--- src/rtl/nibble_serial_addsub_ctrl_if.sv ---
// nibble_serial_addsub_ctrl_if: request side (start, op, a, b) and result side (busy, done, result, carry_out, overflow, zero) of the add/sub controller
interface nibble_serial_addsub_ctrl_if #(parameter int NIBBLES = 4) ();
  logic start;
  logic op;
  logic [4*NIBBLES-1:0] a;
  logic [4*NIBBLES-1:0] b;
  logic busy;
  logic done;
  logic [4*NIBBLES-1:0] result;
  logic carry_out;
  logic overflow;
  logic zero;
  modport master (output start, op, a, b, input busy, done, result, carry_out, overflow, zero);
  modport slave (input start, op, a, b, output busy, done, result, carry_out, overflow, zero);
endinterface

--- src/rtl/nibble_serial_addsub_ctrl.sv ---
// nibble_serial_addsub_ctrl: wide add/sub via one 4-bit slice over NIBBLES cycles, LS nibble first; ports clk, reset (async high), bus (slave: start/op/a/b in, busy/done/result/carry_out/overflow/zero out)
module nibble_serial_addsub_ctrl #(
  parameter int NIBBLES = 4
) (
  input logic clk,
  input logic reset,
  nibble_serial_addsub_ctrl_if.slave bus
);
  localparam int W = 4 * NIBBLES;
  localparam int IW = $clog2(NIBBLES + 1);
  localparam logic [1:0] IDLE = 2'd0;
  localparam logic [1:0] RUN = 2'd1;
  localparam logic [1:0] DONE = 2'd2;
  logic [1:0] state_q, state_d;
  logic [W-1:0] a_q, a_d, b_q, b_d, sh_q, sh_d, result_q, result_d;
  logic [IW-1:0] idx_q, idx_d;
  logic carry_q, carry_d, carry_out_q, carry_out_d, overflow_q, overflow_d, zero_q, zero_d;
  logic [4:0] sum;
  logic [W+3:0] wide;
  logic accept, run, last;
  always_comb begin
    sum = {1'b0, a_q[3:0]} + {1'b0, b_q[3:0]} + 5'(carry_q);
    wide = {sum[3:0], sh_q};
    accept = state_q == IDLE && bus.start;
    run = state_q == RUN;
    last = run && idx_q == IW'(NIBBLES - 1);
    state_d = accept ? RUN : last ? DONE : state_q == DONE ? IDLE : state_q;
    a_d = accept ? bus.a : run ? a_q >> 4 : a_q;
    b_d = accept ? bus.b ^ {W{bus.op}} : run ? b_q >> 4 : b_q;
    carry_d = accept ? bus.op : run ? sum[4] : carry_q;
    idx_d = accept ? '0 : run ? idx_q + IW'(1) : idx_q;
    sh_d = accept ? '0 : run ? wide[W+3:4] : sh_q;
    result_d = last ? wide[W+3:4] : result_q;
    carry_out_d = last ? sum[4] : carry_out_q;
    overflow_d = last ? (a_q[3] == b_q[3]) && (sum[3] != a_q[3]) : overflow_q;
    zero_d = last ? wide[W+3:4] == '0 : zero_q;
  end
  always_ff @(posedge clk or posedge reset) begin
    if (reset) begin
      state_q <= IDLE;
      a_q <= '0;
      b_q <= '0;
      sh_q <= '0;
      idx_q <= '0;
      carry_q <= 1'b0;
      result_q <= '0;
      carry_out_q <= 1'b0;
      overflow_q <= 1'b0;
      zero_q <= 1'b0;
    end else begin
      state_q <= state_d;
      a_q <= a_d;
      b_q <= b_d;
      sh_q <= sh_d;
      idx_q <= idx_d;
      carry_q <= carry_d;
      result_q <= result_d;
      carry_out_q <= carry_out_d;
      overflow_q <= overflow_d;
      zero_q <= zero_d;
    end
  end
  assign bus.busy = state_q != IDLE;
  assign bus.done = state_q == DONE;
  assign bus.result = result_q;
  assign bus.carry_out = carry_out_q;
  assign bus.overflow = overflow_q;
  assign bus.zero = zero_q;
endmodule

--- src/flat_wrapper.sv ---
// flat-port wrapper written by rule: the top's interface ports become plain ports
module nibble_serial_addsub_ctrl_flat 
#(
  parameter int NIBBLES = 4
)
  (clk, reset, bus_start, bus_op, bus_a, bus_b, bus_busy, bus_done, bus_result, bus_carry_out, bus_overflow, bus_zero);
  nibble_serial_addsub_ctrl_if #(.NIBBLES(NIBBLES)) bus_i ();
  input logic clk;
  input logic reset;
  input wire logic [$bits(bus_i.start)-1:0] bus_start;
  input wire logic [$bits(bus_i.op)-1:0] bus_op;
  input wire logic [$bits(bus_i.a)-1:0] bus_a;
  input wire logic [$bits(bus_i.b)-1:0] bus_b;
  output wire logic [$bits(bus_i.busy)-1:0] bus_busy;
  output wire logic [$bits(bus_i.done)-1:0] bus_done;
  output wire logic [$bits(bus_i.result)-1:0] bus_result;
  output wire logic [$bits(bus_i.carry_out)-1:0] bus_carry_out;
  output wire logic [$bits(bus_i.overflow)-1:0] bus_overflow;
  output wire logic [$bits(bus_i.zero)-1:0] bus_zero;
  assign bus_i.start = bus_start;
  assign bus_i.op = bus_op;
  assign bus_i.a = bus_a;
  assign bus_i.b = bus_b;
  assign bus_busy = bus_i.busy;
  assign bus_done = bus_i.done;
  assign bus_result = bus_i.result;
  assign bus_carry_out = bus_i.carry_out;
  assign bus_overflow = bus_i.overflow;
  assign bus_zero = bus_i.zero;
  nibble_serial_addsub_ctrl #(.NIBBLES(NIBBLES)) u_core (.clk(clk), .reset(reset), .bus(bus_i));
endmodule
--- config.mk ---
export PLATFORM = ihp-sg13g2
export DESIGN_NAME = nibble_serial_addsub_ctrl_flat
export DESIGN_NICKNAME = d
export VERILOG_FILES = /design/src/rtl/nibble_serial_addsub_ctrl_if.sv /design/src/rtl/nibble_serial_addsub_ctrl.sv /design/src/flat_wrapper.sv
export SDC_FILE = /design/constraint.sdc
export NUM_CORES = 1
export LEC_CHECK = 0
export ABC_AREA = 1
export BUFFER_PORTS_ARGS = -buffer_cell sg13g2_buf_2
export CORE_MARGIN = 20
export CORE_UTILIZATION = 56
export DETAILED_ROUTE_END_ITERATION = 8
export GPL_TIMING_DRIVEN = 1
export PLACE_DENSITY = 0.9
export SETUP_SLACK_MARGIN = 0.05
export SLEW_MARGIN = 20
export SYNTH_ARGS = -nofsm -noshare
export SYNTH_HDL_FRONTEND = slang
export SYNTH_SLANG_ARGS = --single-unit
--- constraint.sdc ---
create_clock -name clk -period 2.05 [get_ports clk]
set_clock_uncertainty 0.1 [all_clocks]
set_input_delay 0.41 -clock clk [delete_from_list [all_inputs] [get_ports clk]]
set_output_delay 0.41 -clock clk [all_outputs]
set_load 0.01 [all_outputs]
After elaboration in Yosys (flattened, before gate mapping)
Cells that the tools add are included.

Flip-flop bits (word level): 73. Word-level logic and storage cells: 40. Input bits: 36.

Eq/ne operators: 5. Reductions and logical operators: 8. Add/subtract/negate cells: 3. Bitwise operators: 1. Multiplexer cells: 13.

Operators by type and width (count): 2-to-1 mux 16 bit (6); logical NOT 16 bit (1); XOR 16 bit (1); 2-to-1 mux 2 bit (3); 2-to-1 mux 3 bit (2); adder 4 x 4 -> 5 bit (1); adder 5 x 1 -> 5 bit (1); nonzero test 2 bit (2); adder 3 x 1 -> 3 bit, second input constant (1); equality test 3 x 2 -> 1 bit, second input constant (1); logical AND 1 bit (3); nonzero test 3 bit (1); equality test 2 x 1 -> 1 bit, second input constant (1); equality test 2 bit, second input constant (1); logical NOT 2 bit (1); 2-to-1 mux 1 bit (2); equality test 1 bit (1); inequality test 1 bit (1).

Longest topological paths before layout
Gate-level depths: netlist (run 1).

Depth in word-level cells: 4. Gate-level depth with buffers: 11. Gate-level depth less buffers: 10.

Worst setup path after synthesis (run 1)
OpenSTA, ideal clock, no wires.

Path type: input port to flip-flop. Start: in bus_start. End: reg u_core.b_q[6]. Setup slack: 861 ps. Arrival time: 967 ps. Library setup time: 122 ps. Stages: 6. Path through: nor2b_1 buf_2 inv_1 buf_2 o21ai_1 o21ai_1.

Cells in the longest elaborated chain, start to end: 2.

RTL lines: start: declaration (RTL line flat_wrapper.sv:10) `input wire logic [$bits(bus_i.start)-1:0] bus_start;`; logical AND 1 bit * (RTL line nibble_serial_addsub_ctrl.sv:24) `accept = state_q == IDLE && bus.start;`; 2-to-1 mux 16 bit / nonzero test 2 bit (equally long branches); end signal: assignment (RTL line nibble_serial_addsub_ctrl.sv:42) `b_q <= '0;`; end signal: assignment (RTL line nibble_serial_addsub_ctrl.sv:53) `b_q <= b_d;`; end: declaration (RTL line nibble_serial_addsub_ctrl.sv:15) `logic [W-1:0] a_q, a_d, b_q, b_d, sh_q, sh_d, result_q, result_d;`.

Mark *: on every way between the ends. The rest lies on a longest branch, timed or not. A chain may end at the register's enable or synchronous reset.

Worst setup path after layout (run 1)
Start: reg u_core.state_q[0]. End: reg u_core.b_q[11].

Cells in the longest elaborated chain, start to end: 3.

RTL lines: start: declaration (RTL line nibble_serial_addsub_ctrl.sv:14) `logic [1:0] state_q, state_d;`; start signal: assignment (RTL line nibble_serial_addsub_ctrl.sv:51) `state_q <= state_d;`; logical NOT 2 bit (RTL line nibble_serial_addsub_ctrl.sv:24); logical AND 1 bit (RTL line nibble_serial_addsub_ctrl.sv:24); 2-to-1 mux 16 bit / nonzero test 2 bit (equally long branches).

Several ways; a longest one is shown, not always the timed one.

==> results of run 1 <==
-- layout by cell type, fill, tap and decap left out, drive strengths merged --
master / n
dfrbpq: 69
a21oi: 14
a22oi: 20
mux2: 4
xor2: 15
nand3: 8
nor3: 2
a21o: 4
xnor2: 2
nor2: 23
buf: 109
inv: 63
nor2b: 1
nand2: 47
o21ai: 61
-- where the power goes --
part	internal, W	total [W]	switching (W)
Combinational	0.000519	0.00138	0.000856
Sequential	0.00264	0.00283	0.000198
Clock	0.000604	0.000981	0.000377
Total	0.00376	0.00519	0.00143
-- sequential cells by signal (all words and copies together), names as in the netlist --
| register | flops |
|---|---|
| u_core.bus.carry_out | 1 |
| u_core.bus.zero | 1 |
| u_core.b_q | 16 |
| u_core.sh_q | 12 |
| u_core.idx_q | 3 |
| u_core.bus.overflow | 1 |
| u_core.bus.result | 16 |
| u_core.state_q | 2 |
| u_core.a_q | 16 |
| u_core.carry_q | 1 |
-- layer usage --
layer | track usage | share of wire | wire, µm | vias up
Metal5 | 0 | 0 | 0 | -
Metal4 | 0.00214 | 0.036 | 381 | 0
Metal3 | 0.113 | 0.42 | 4440 | 61
Metal2 | 0.198 | 0.54 | 5720 | 1164
Metal1 | - | - | - | 1364
-- final cells by class --
cell class | instances | area (µm²) | area share
Sequential cell | 69 | 3380 | 0.498
Clock buffer | 17 | 392 | 0.0578
Clock inverter | 11 | 59.9 | 0.00883
Multi-Input combinational cell | 201 | 1890 | 0.279
Timing Repair Buffer | 92 | 775 | 0.114
Inverter | 52 | 287 | 0.0423
-- worst min-delay path by stage --
stage | startpoint | end | slack (ns) | cells after the start
floorplan | u_core.idx_q[1] | u_core.idx_q[1] | 0.17 | 2
global placement | u_core.sh_q[4] | u_core.sh_q[4] | 0.18 | 2
detailed placement | u_core.sh_q[10] | u_core.sh_q[10] | 0.18 | 2
CTS | bus_a[13] | u_core.a_q[13] | 0.13 | 3
global route | bus_a[13] | u_core.a_q[13] | 0.10 | 3
finish | bus_a[13] | u_core.a_q[13] | 0.15 | 3
-- kinds of logic (layout without fill, tap and decap cells) --
group	Yosys count	after routing	synth area share
multiplexers	4	4	0.0127
AO/OA/AOI/OAI	99	99	0.166
buffers and inverters	69	172	0.0757
XOR/XNOR	17	17	0.0433
AND/OR/NAND/NOR	81	81	0.109
flip-flops	69	69	0.593
-- metrics by stage --
step	util	worst slack [ns]	hold WS [ns]	power (W)
after global placement	0.668	0.584	0.178	0.00413
after floorplan	-	0.128	0.167	0.00374
after CTS	0.716	0.695	0.132	0.00522
final	0.716	0.687	0.147	0.00519
after detailed placement	0.668	0.526	0.182	0.00422
after global routing	0.716	0.568	0.103	0.00547
-- tightest hold or removal path, delay by kind of cell --
| family | cells | cell delay, ns |
|---|---|---|
| buf+inv | 2 | 0.09 |
| compound gates | 1 | 0.05 |
==> impl_metrics.json, run 1 <==
{
  "dr_total_vias": 2589,
  "synth_cell_types": 20,
  "synth_nets": 375,
  "crit_fanout": 8,
  "tightest_slew_ns": 0.274,
  "area_delta_synth_final_pct": 19.0,
  "cp.required_ns": 2.14,
  "peakVddDrop_mv": 6.37,
  "max_freq_mhz": 734,
  "finalWirelength_um": 10500,
  "cts_root_buf": "buf_4",
  "fp.dieW_um": 141,
  "ys.flop_type": "dfrbpq_1",
  "min_period_ns": 1.36,
  "power.density_nw_per_um2": 765,
  "cp.depth": 7,
  "antenna_found_initial": 0,
  "ys_warn_count": 1,
  "crit_family": "buffers and inverters",
  "period_share": 0.665,
  "ant_nets": 0,
  "diodes": 0,
  "cp_data_arrival_time_ns": 1.46,
  "ff2ff_setup_slack_ns": 0.69,
  "avgViaCountPerCell": 5.86,
  "hold_buffers": 0,
  "startpoint": "u_core.state_q[0]",
  "remaining_drc_errors": 0,
  "reg2reg_depth": 7,
  "start_kind": "flip-flop",
  "yosys.area.top_type": "dfrbpq_1",
  "crit_end": "u_core.b_q[11]",
  "wl_per_cell_um": 23.9,
  "crit_path_top_delay_cell": "dfrbpq_1",
  "cap_viol_max_count": 0,
  "cp-end-kind": "flip-flop",
  "drive_above_1_share": 0.183,
  "postCtsResizedCells": 0,
  "crit_type": "reg2reg",
  "ys_ff_latch": 69,
  "setup_viol": 0,
  "numClockSinks": 69,
  "grt_usage": 0.0755,
  "clk_latency_ns": 0.34,
  "core_area_um2": 9480,
  "hold_violations": 0,
  "dp_hpwl_um": 8170,
  "timing.rr.start": "u_core.state_q[0]",
  "worst-path-buf-inv": 4,
  "yosysMostFrequentCell": "dfrbpq_1",
  "max_stage_delay_ns": 0.19,
  "slew_headroom": 0.891,
  "grt_max_degree": 17,
  "r2r_end": "u_core.b_q[11]",
  "cts_setup_buffers": 0,
  "synthTopCellsByCount": "dfrbpq_1 (69), o21ai_1 (61), inv_1 (50)",
  "violations": "max-fanout violations",
  "tritoncts": "done",
  "detailed_place.area_um2": 6330,
  "drt_iter0_drc": 165,
  "grt_pass1_wl_um": 16600,
  "hp-class": "in2reg",
  "die_h_um": 141,
  "syn_avg_cell_area_um2": 16.8,
  "grt_overflow": 0,
  "dr.pass1.iters": 4,
  "port_buffers": 56,
  "fin_area_um2": 6780,
  "finalNonFillerCells": 442,
  "drv_fanout": 1,
  "yosysTopAreaCellShare": 0.593,
  "gp_congestion": 0.531,
  "tns_ns": 0,
  "slew_violations": 0,
  "start_util": 0.602,
  "final_nets": 469,
  "power_leakage_nw": 215,
  "syn_area_um2": 5700,
  "die-area_um2": 19900,
  "n_fill_cell": 425,
  "rsz0062_at_grt": "no",
  "grt_pass1_vias": 2672,
  "status": "complete, but fails checks",
  "syn_inst": 339,
  "tap_cells": 0,
  "rows": 25,
  "path_clk_slew_ns": 0.03,
  "cts_buffer_depth": 2,
  "dpl.cell_count": 414,
  "synth-seq-area-share": 0.593,
  "h-tree-depth": 4,
  "crit_chain": "inv_2, nor2_2, buf_1, nor2_2, inv_1, buf_1, o21ai_1",
  "synth.top_cells.by_area": "dfrbpq_1 (59%), o21ai_1 (9.7%), nand2_1 (6.0%)",
  "cts_buffers": 17,
  "ios": 57
}
Power figures use the tool's default switching activity.
==> inputs of run 2 (changes only) <==
==> constraint.sdc (replaced) <==
create_clock -name clk -period 1.4 [get_ports clk]
set_clock_uncertainty 0.1 [all_clocks]
set_input_delay 0.28 -clock clk [delete_from_list [all_inputs] [get_ports clk]]
set_output_delay 0.28 -clock clk [all_outputs]
set_load 0.01 [all_outputs]
==> impl_metrics.json, run 2 (same netlist as run 1, synthesis figures left out) <==
{
  "setup_viol": 0,
  "start_util": 0.602,
  "peakVddDrop_mv": 11.5,
  "finalNonFillerCells": 448,
  "max_freq_mhz": 812,
  "start_kind": "flip-flop",
  "h-tree-depth": 4,
  "tns_ns": 0,
  "path_clk_slew_ns": 0.03,
  "diodes": 0,
  "violations": "max-fanout violations",
  "tightest_slew_ns": 0.224,
  "cts_setup_buffers": 0,
  "layout_commonest_cell": "dfrbpq_1",
  "grt_overflow": 0,
  "crit_type": "reg2reg",
  "rows": 25,
  "crit_end": "u_core.sh_q[6]",
  "n_fill_cell": 420,
  "port_buffers": 56,
  "slew_violations": 0,
  "rsz0062_at_grt": "no",
  "clk_latency_ns": 0.33,
  "crit_path_top_delay_cell": "buf_1",
  "wl_per_cell_um": 23.2,
  "max_stage_delay_ns": 0.20,
  "hold_violations": 0,
  "drt_iter0_drc": 126,
  "core_area_um2": 9480,
  "grt_usage": 0.0741,
  "tap_cells": 0,
  "crit_fanout": 8,
  "crit_chain": "inv_2, nor2_2, buf_1, nor2_2, buf_1, buf_1, nand2_1, o21ai_1",
  "reg2reg_depth": 8,
  "status": "complete, but fails checks",
  "dpl.cell_count": 420,
  "die_h_um": 141,
  "power.density_nw_per_um2": 1110,
  "layout_common_cells": "dfrbpq_1 (69), buf_2 (68), o21ai_1 (61), inv_1 (60), nand2_1 (47)",
  "min_period_ns": 1.23,
  "drv_fanout": 1,
  "grt_pass1_vias": 2622,
  "period_share": 0.879,
  "grt_max_degree": 17,
  "cp.required_ns": 1.50,
  "postCtsResizedCells": 0,
  "dp_hpwl_um": 7990,
  "gp_congestion": 0.525,
  "antenna_found_initial": 0,
  "cp_data_arrival_time_ns": 1.33,
  "dr_total_vias": 2639,
  "remaining_drc_errors": 0,
  "hold_buffers": 0,
  "cts_buffers": 17,
  "die-area_um2": 19900,
  "cap_viol_max_count": 0,
  "drive_above_1_share": 0.205,
  "tritoncts": "done",
  "finalWirelength_um": 10400,
  "cp-end-kind": "flip-flop",
  "grt_pass1_wl_um": 16500,
  "ios": 57,
  "ant_nets": 0,
  "startpoint": "u_core.state_q[0]",
  "power_leakage_nw": 212,
  "ff2ff_setup_slack_ns": 0.17,
  "cts_root_buf": "buf_4",
  "area_delta_synth_final_pct": 20.1,
  "cts_buffer_depth": 2,
  "hp-class": "in2reg",
  "final_nets": 475,
  "dr.pass1.iters": 4,
  "cpMostUsedCell": "buf_1",
  "slew_headroom": 0.911,
  "fp.dieW_um": 141,
  "timing.rr.start": "u_core.state_q[0]",
  "r2r_end": "u_core.sh_q[6]",
  "numClockSinks": 69,
  "avgViaCountPerCell": 5.89
}
run 2: how the worst min path moves through the flow:
stage,startpoint,to,slack [ns],cells after the start
6_report,bus_a[13],u_core.a_q[13],0.02,3
5_1_grt,bus_a[15],u_core.a_q[15],0.005,3
4_1_cts,bus_a[13],u_core.a_q[13],0.02,3
3_5_place_dp,u_core.sh_q[13],u_core.sh_q[13],0.18,2
3_3_place_gp,u_core.sh_q[13],u_core.sh_q[13],0.18,2
2_1_floorplan,u_core.idx_q[1],u_core.idx_q[1],0.17,2
run 2: worst max-delay path: cells and delay by family, from the launching register on:
family / cells / cell delay, ns
compound gates: 1 / 0.06
buf+inv: 4 / 0.53
flops: 1 / 0.18
simple gates: 3 / 0.23
run 2: through the flow:
step                worst slack, ns  total power, W  hold WS (ns)  utilization  instance area, µm²
global placement              0.172         0.00607         0.178        0.674                6390
detailed placement           0.0871         0.00620         0.182        0.674                6390
global route                 0.0858         0.00802       0.00488        0.722                6850
finish                        0.169         0.00763        0.0241        0.722                6850
CTS                           0.120         0.00765        0.0151        0.721                6840
floorplan                     0.214         0.00547         0.167            -                5700
run 2: area by class of cell:
class	count	area (µm²)	area share
multi-input combinational	201	1890	0.277
inverter	52	288	0.0421
sequential	69	3380	0.494
timing repair buffer	98	835	0.122
clock buffer	17	392	0.0572
clock inverter	11	59.9	0.00874
run 2: routing by layer:
| layer | track usage | share of wire | wire, µm | vias to the layer above |
|---|---|---|---|---|
| Metal4 | 0.00119 | 0.033 | 341 | 0 |
| Metal3 | 0.112 | 0.43 | 4440 | 56 |
| Metal1 | - | - | - | 1376 |
| Metal5 | 0 | 0 | 0 | - |
| Metal2 | 0.194 | 0.54 | 5600 | 1207 |
run 2: power by group:
group	switching, W	internal, W
Combinational	0.00126	0.000797
Sequential	0.000290	0.00386
Clock	0.000543	0.000883
Total	0.00209	0.00554
==> inputs of run 3 (changes only) <==
==> constraint.sdc (replaced) <==
create_clock -name clk -period 1.4 [get_ports clk]
set_clock_uncertainty 0.1 [all_clocks]
set_input_delay 0.21 -clock clk [delete_from_list [all_inputs] [get_ports clk]]
set_output_delay 0.21 -clock clk [all_outputs]
set_load 0.01 [all_outputs]
==> impl_metrics.json, run 3 (same netlist as run 1, synthesis figures left out) <==
{
  "core_area_um2": 9480,
  "die-area_um2": 19900,
  "min_period_ns": 1.28,
  "n_fill_cell": 412,
  "r2r_end": "u_core.a_q[0]",
  "power.density_nw_per_um2": 1070,
  "tritoncts": "done",
  "hold_depth": 3,
  "tightest_slew_ns": 0.238,
  "drv_fanout": 1,
  "hold_violations": 0,
  "setup_viol": 0,
  "layout_commonest_cell": "dfrbpq_1",
  "power_leakage_nw": 201,
  "ff2ff_setup_slack_ns": 0.12,
  "start_util": 0.602,
  "ios": 57,
  "area_delta_synth_final_pct": 24.2,
  "path_clk_slew_ns": 0.03,
  "tap_cells": 0,
  "grt_max_degree": 17,
  "max_freq_mhz": 783,
  "h-tree-depth": 4,
  "dp_hpwl_um": 8000,
  "final_nets": 488,
  "tns_ns": 0,
  "grt_pass1_wl_um": 16600,
  "timing.rr.start": "u_core.state_q[0]",
  "start_kind": "flip-flop",
  "remaining_drc_errors": 0,
  "ant_nets": 0,
  "antenna_found_initial": 0,
  "fin_area_um2": 7090,
  "rsz0062_at_grt": "no",
  "detailed_place.area_um2": 6370,
  "slew_headroom": 0.905,
  "wl_per_cell_um": 22.8,
  "drt_iter0_drc": 146,
  "hp-class": "in2reg",
  "dr.pass1.iters": 4,
  "drive_above_1_share": 0.197,
  "violations": "max-fanout violations",
  "min-delay-start": "bus_b[12]",
  "max_stage_delay_ns": 0.20,
  "finalWirelength_um": 10500,
  "whs_endpoint": "u_core.b_q[12]",
  "cts_root_buf": "buf_4",
  "cpMostUsedCell": "buf_1",
  "crit_type": "reg2reg",
  "rows": 25,
  "p_total_w": 0.00761,
  "period_share": 0.912,
  "layout_common_cells": "dfrbpq_1 (69), buf_2 (68), o21ai_1 (61), inv_1 (60), nand2_1 (47)",
  "metal4_usage": 0.000475,
  "final_util": 0.747,
  "grt_pass1_vias": 2664,
  "cp-end-kind": "flip-flop",
  "slew_violations": 0,
  "cts_buffers": 17,
  "crit_fanout": 7,
  "diodes": 0,
  "numClockSinks": 69,
  "grt_overflow": 0,
  "gr-usage-metal2": 0.200,
  "cts_buffer_depth": 2,
  "reg2reg_depth": 7,
  "top_usage_layer": "Metal2",
  "cap_viol_max_count": 0,
  "die_h_um": 141,
  "grt_usage": 0.0745,
  "avgViaCountPerCell": 5.66,
  "grt_use_metal3": 0.109,
  "cp_data_arrival_time_ns": 1.38,
  "dr_total_vias": 2611,
  "fp.dieW_um": 141,
  "status": "complete, but fails checks",
  "clk_latency_ns": 0.33,
  "gp_congestion": 0.529,
  "port_buffers": 56,
  "cp.required_ns": 1.50,
  "peakVddDrop_mv": 13.4,
  "crit_path_top_delay_cell": "dfrbpq_1",
  "crit_chain": "inv_2, nor2_2, buf_1, buf_1, buf_1, a22oi_1, o21ai_1"
}
-- run 3: layout make-up --
cell class,count,area (µm²),area share
repair buffers,111,1070,0.152
inverters,52,288,0.0407
flip-flops and latches,69,3380,0.477
multi-input cells,201,1890,0.267
clock buffers,17,392,0.0553
clock inverters,11,59.9,0.00845
-- run 3: how the worst max path moves through the flow --
stage          cells past startpoint             end  slack, ns              start
3_3_place_gp                       8  u_core.b_q[12]       0.22  u_core.state_q[1]
4_1_cts                            7   u_core.a_q[0]       0.13  u_core.state_q[1]
2_1_floorplan                      1   u_core.a_q[0]       0.28              reset
3_5_place_dp                       7  u_core.b_q[15]       0.16  u_core.state_q[0]
5_1_grt                            7   u_core.a_q[2]       0.06  u_core.state_q[0]
6_report                           7   u_core.a_q[0]       0.12  u_core.state_q[0]
-- run 3: what timing repair did --
action	4_1_cts	5_1_grt
endpoints found under the setup margin	0	6
setup buffers	0	0
hold endpoints to repair	16	0
hold buffers	16	0
resized for setup	0	3
-- run 3: stage by stage --
stage	hold WS [ns]	worst slack, ns	instances
after floorplan	0.167	0.284	339
after global placement	0.179	0.216	417
after detailed placement	0.181	0.164	417
after CTS	0.00285	0.128	461
after global routing	0.00140	0.0602	461
final	0.0245	0.123	461
-- run 3: layer usage --
metal / routed length, µm / vias up
Metal3: 4300 / 70
Metal1: - / 1396
Metal4: 421 / 0
Metal2: 5760 / 1145
Metal5: 0 / -
-- run 3: worst max-delay path: cells and delay by family, from the launching register on --
family / cells / cell delay (ns)
buffers and inverters: 4 / 0.58
flip-flops: 1 / 0.20
AO/OA/AOI/OAI: 2 / 0.19
AND/OR/NAND/NOR: 1 / 0.08
-- run 3: power breakdown --
group / total [W] / internal [W] / switching, W
logic: 0.00205 / 0.000811 / 0.00124
registers: 0.00415 / 0.00386 / 0.000288
clock network: 0.00140 / 0.000883 / 0.000522
total: 0.00761 / 0.00556 / 0.00205
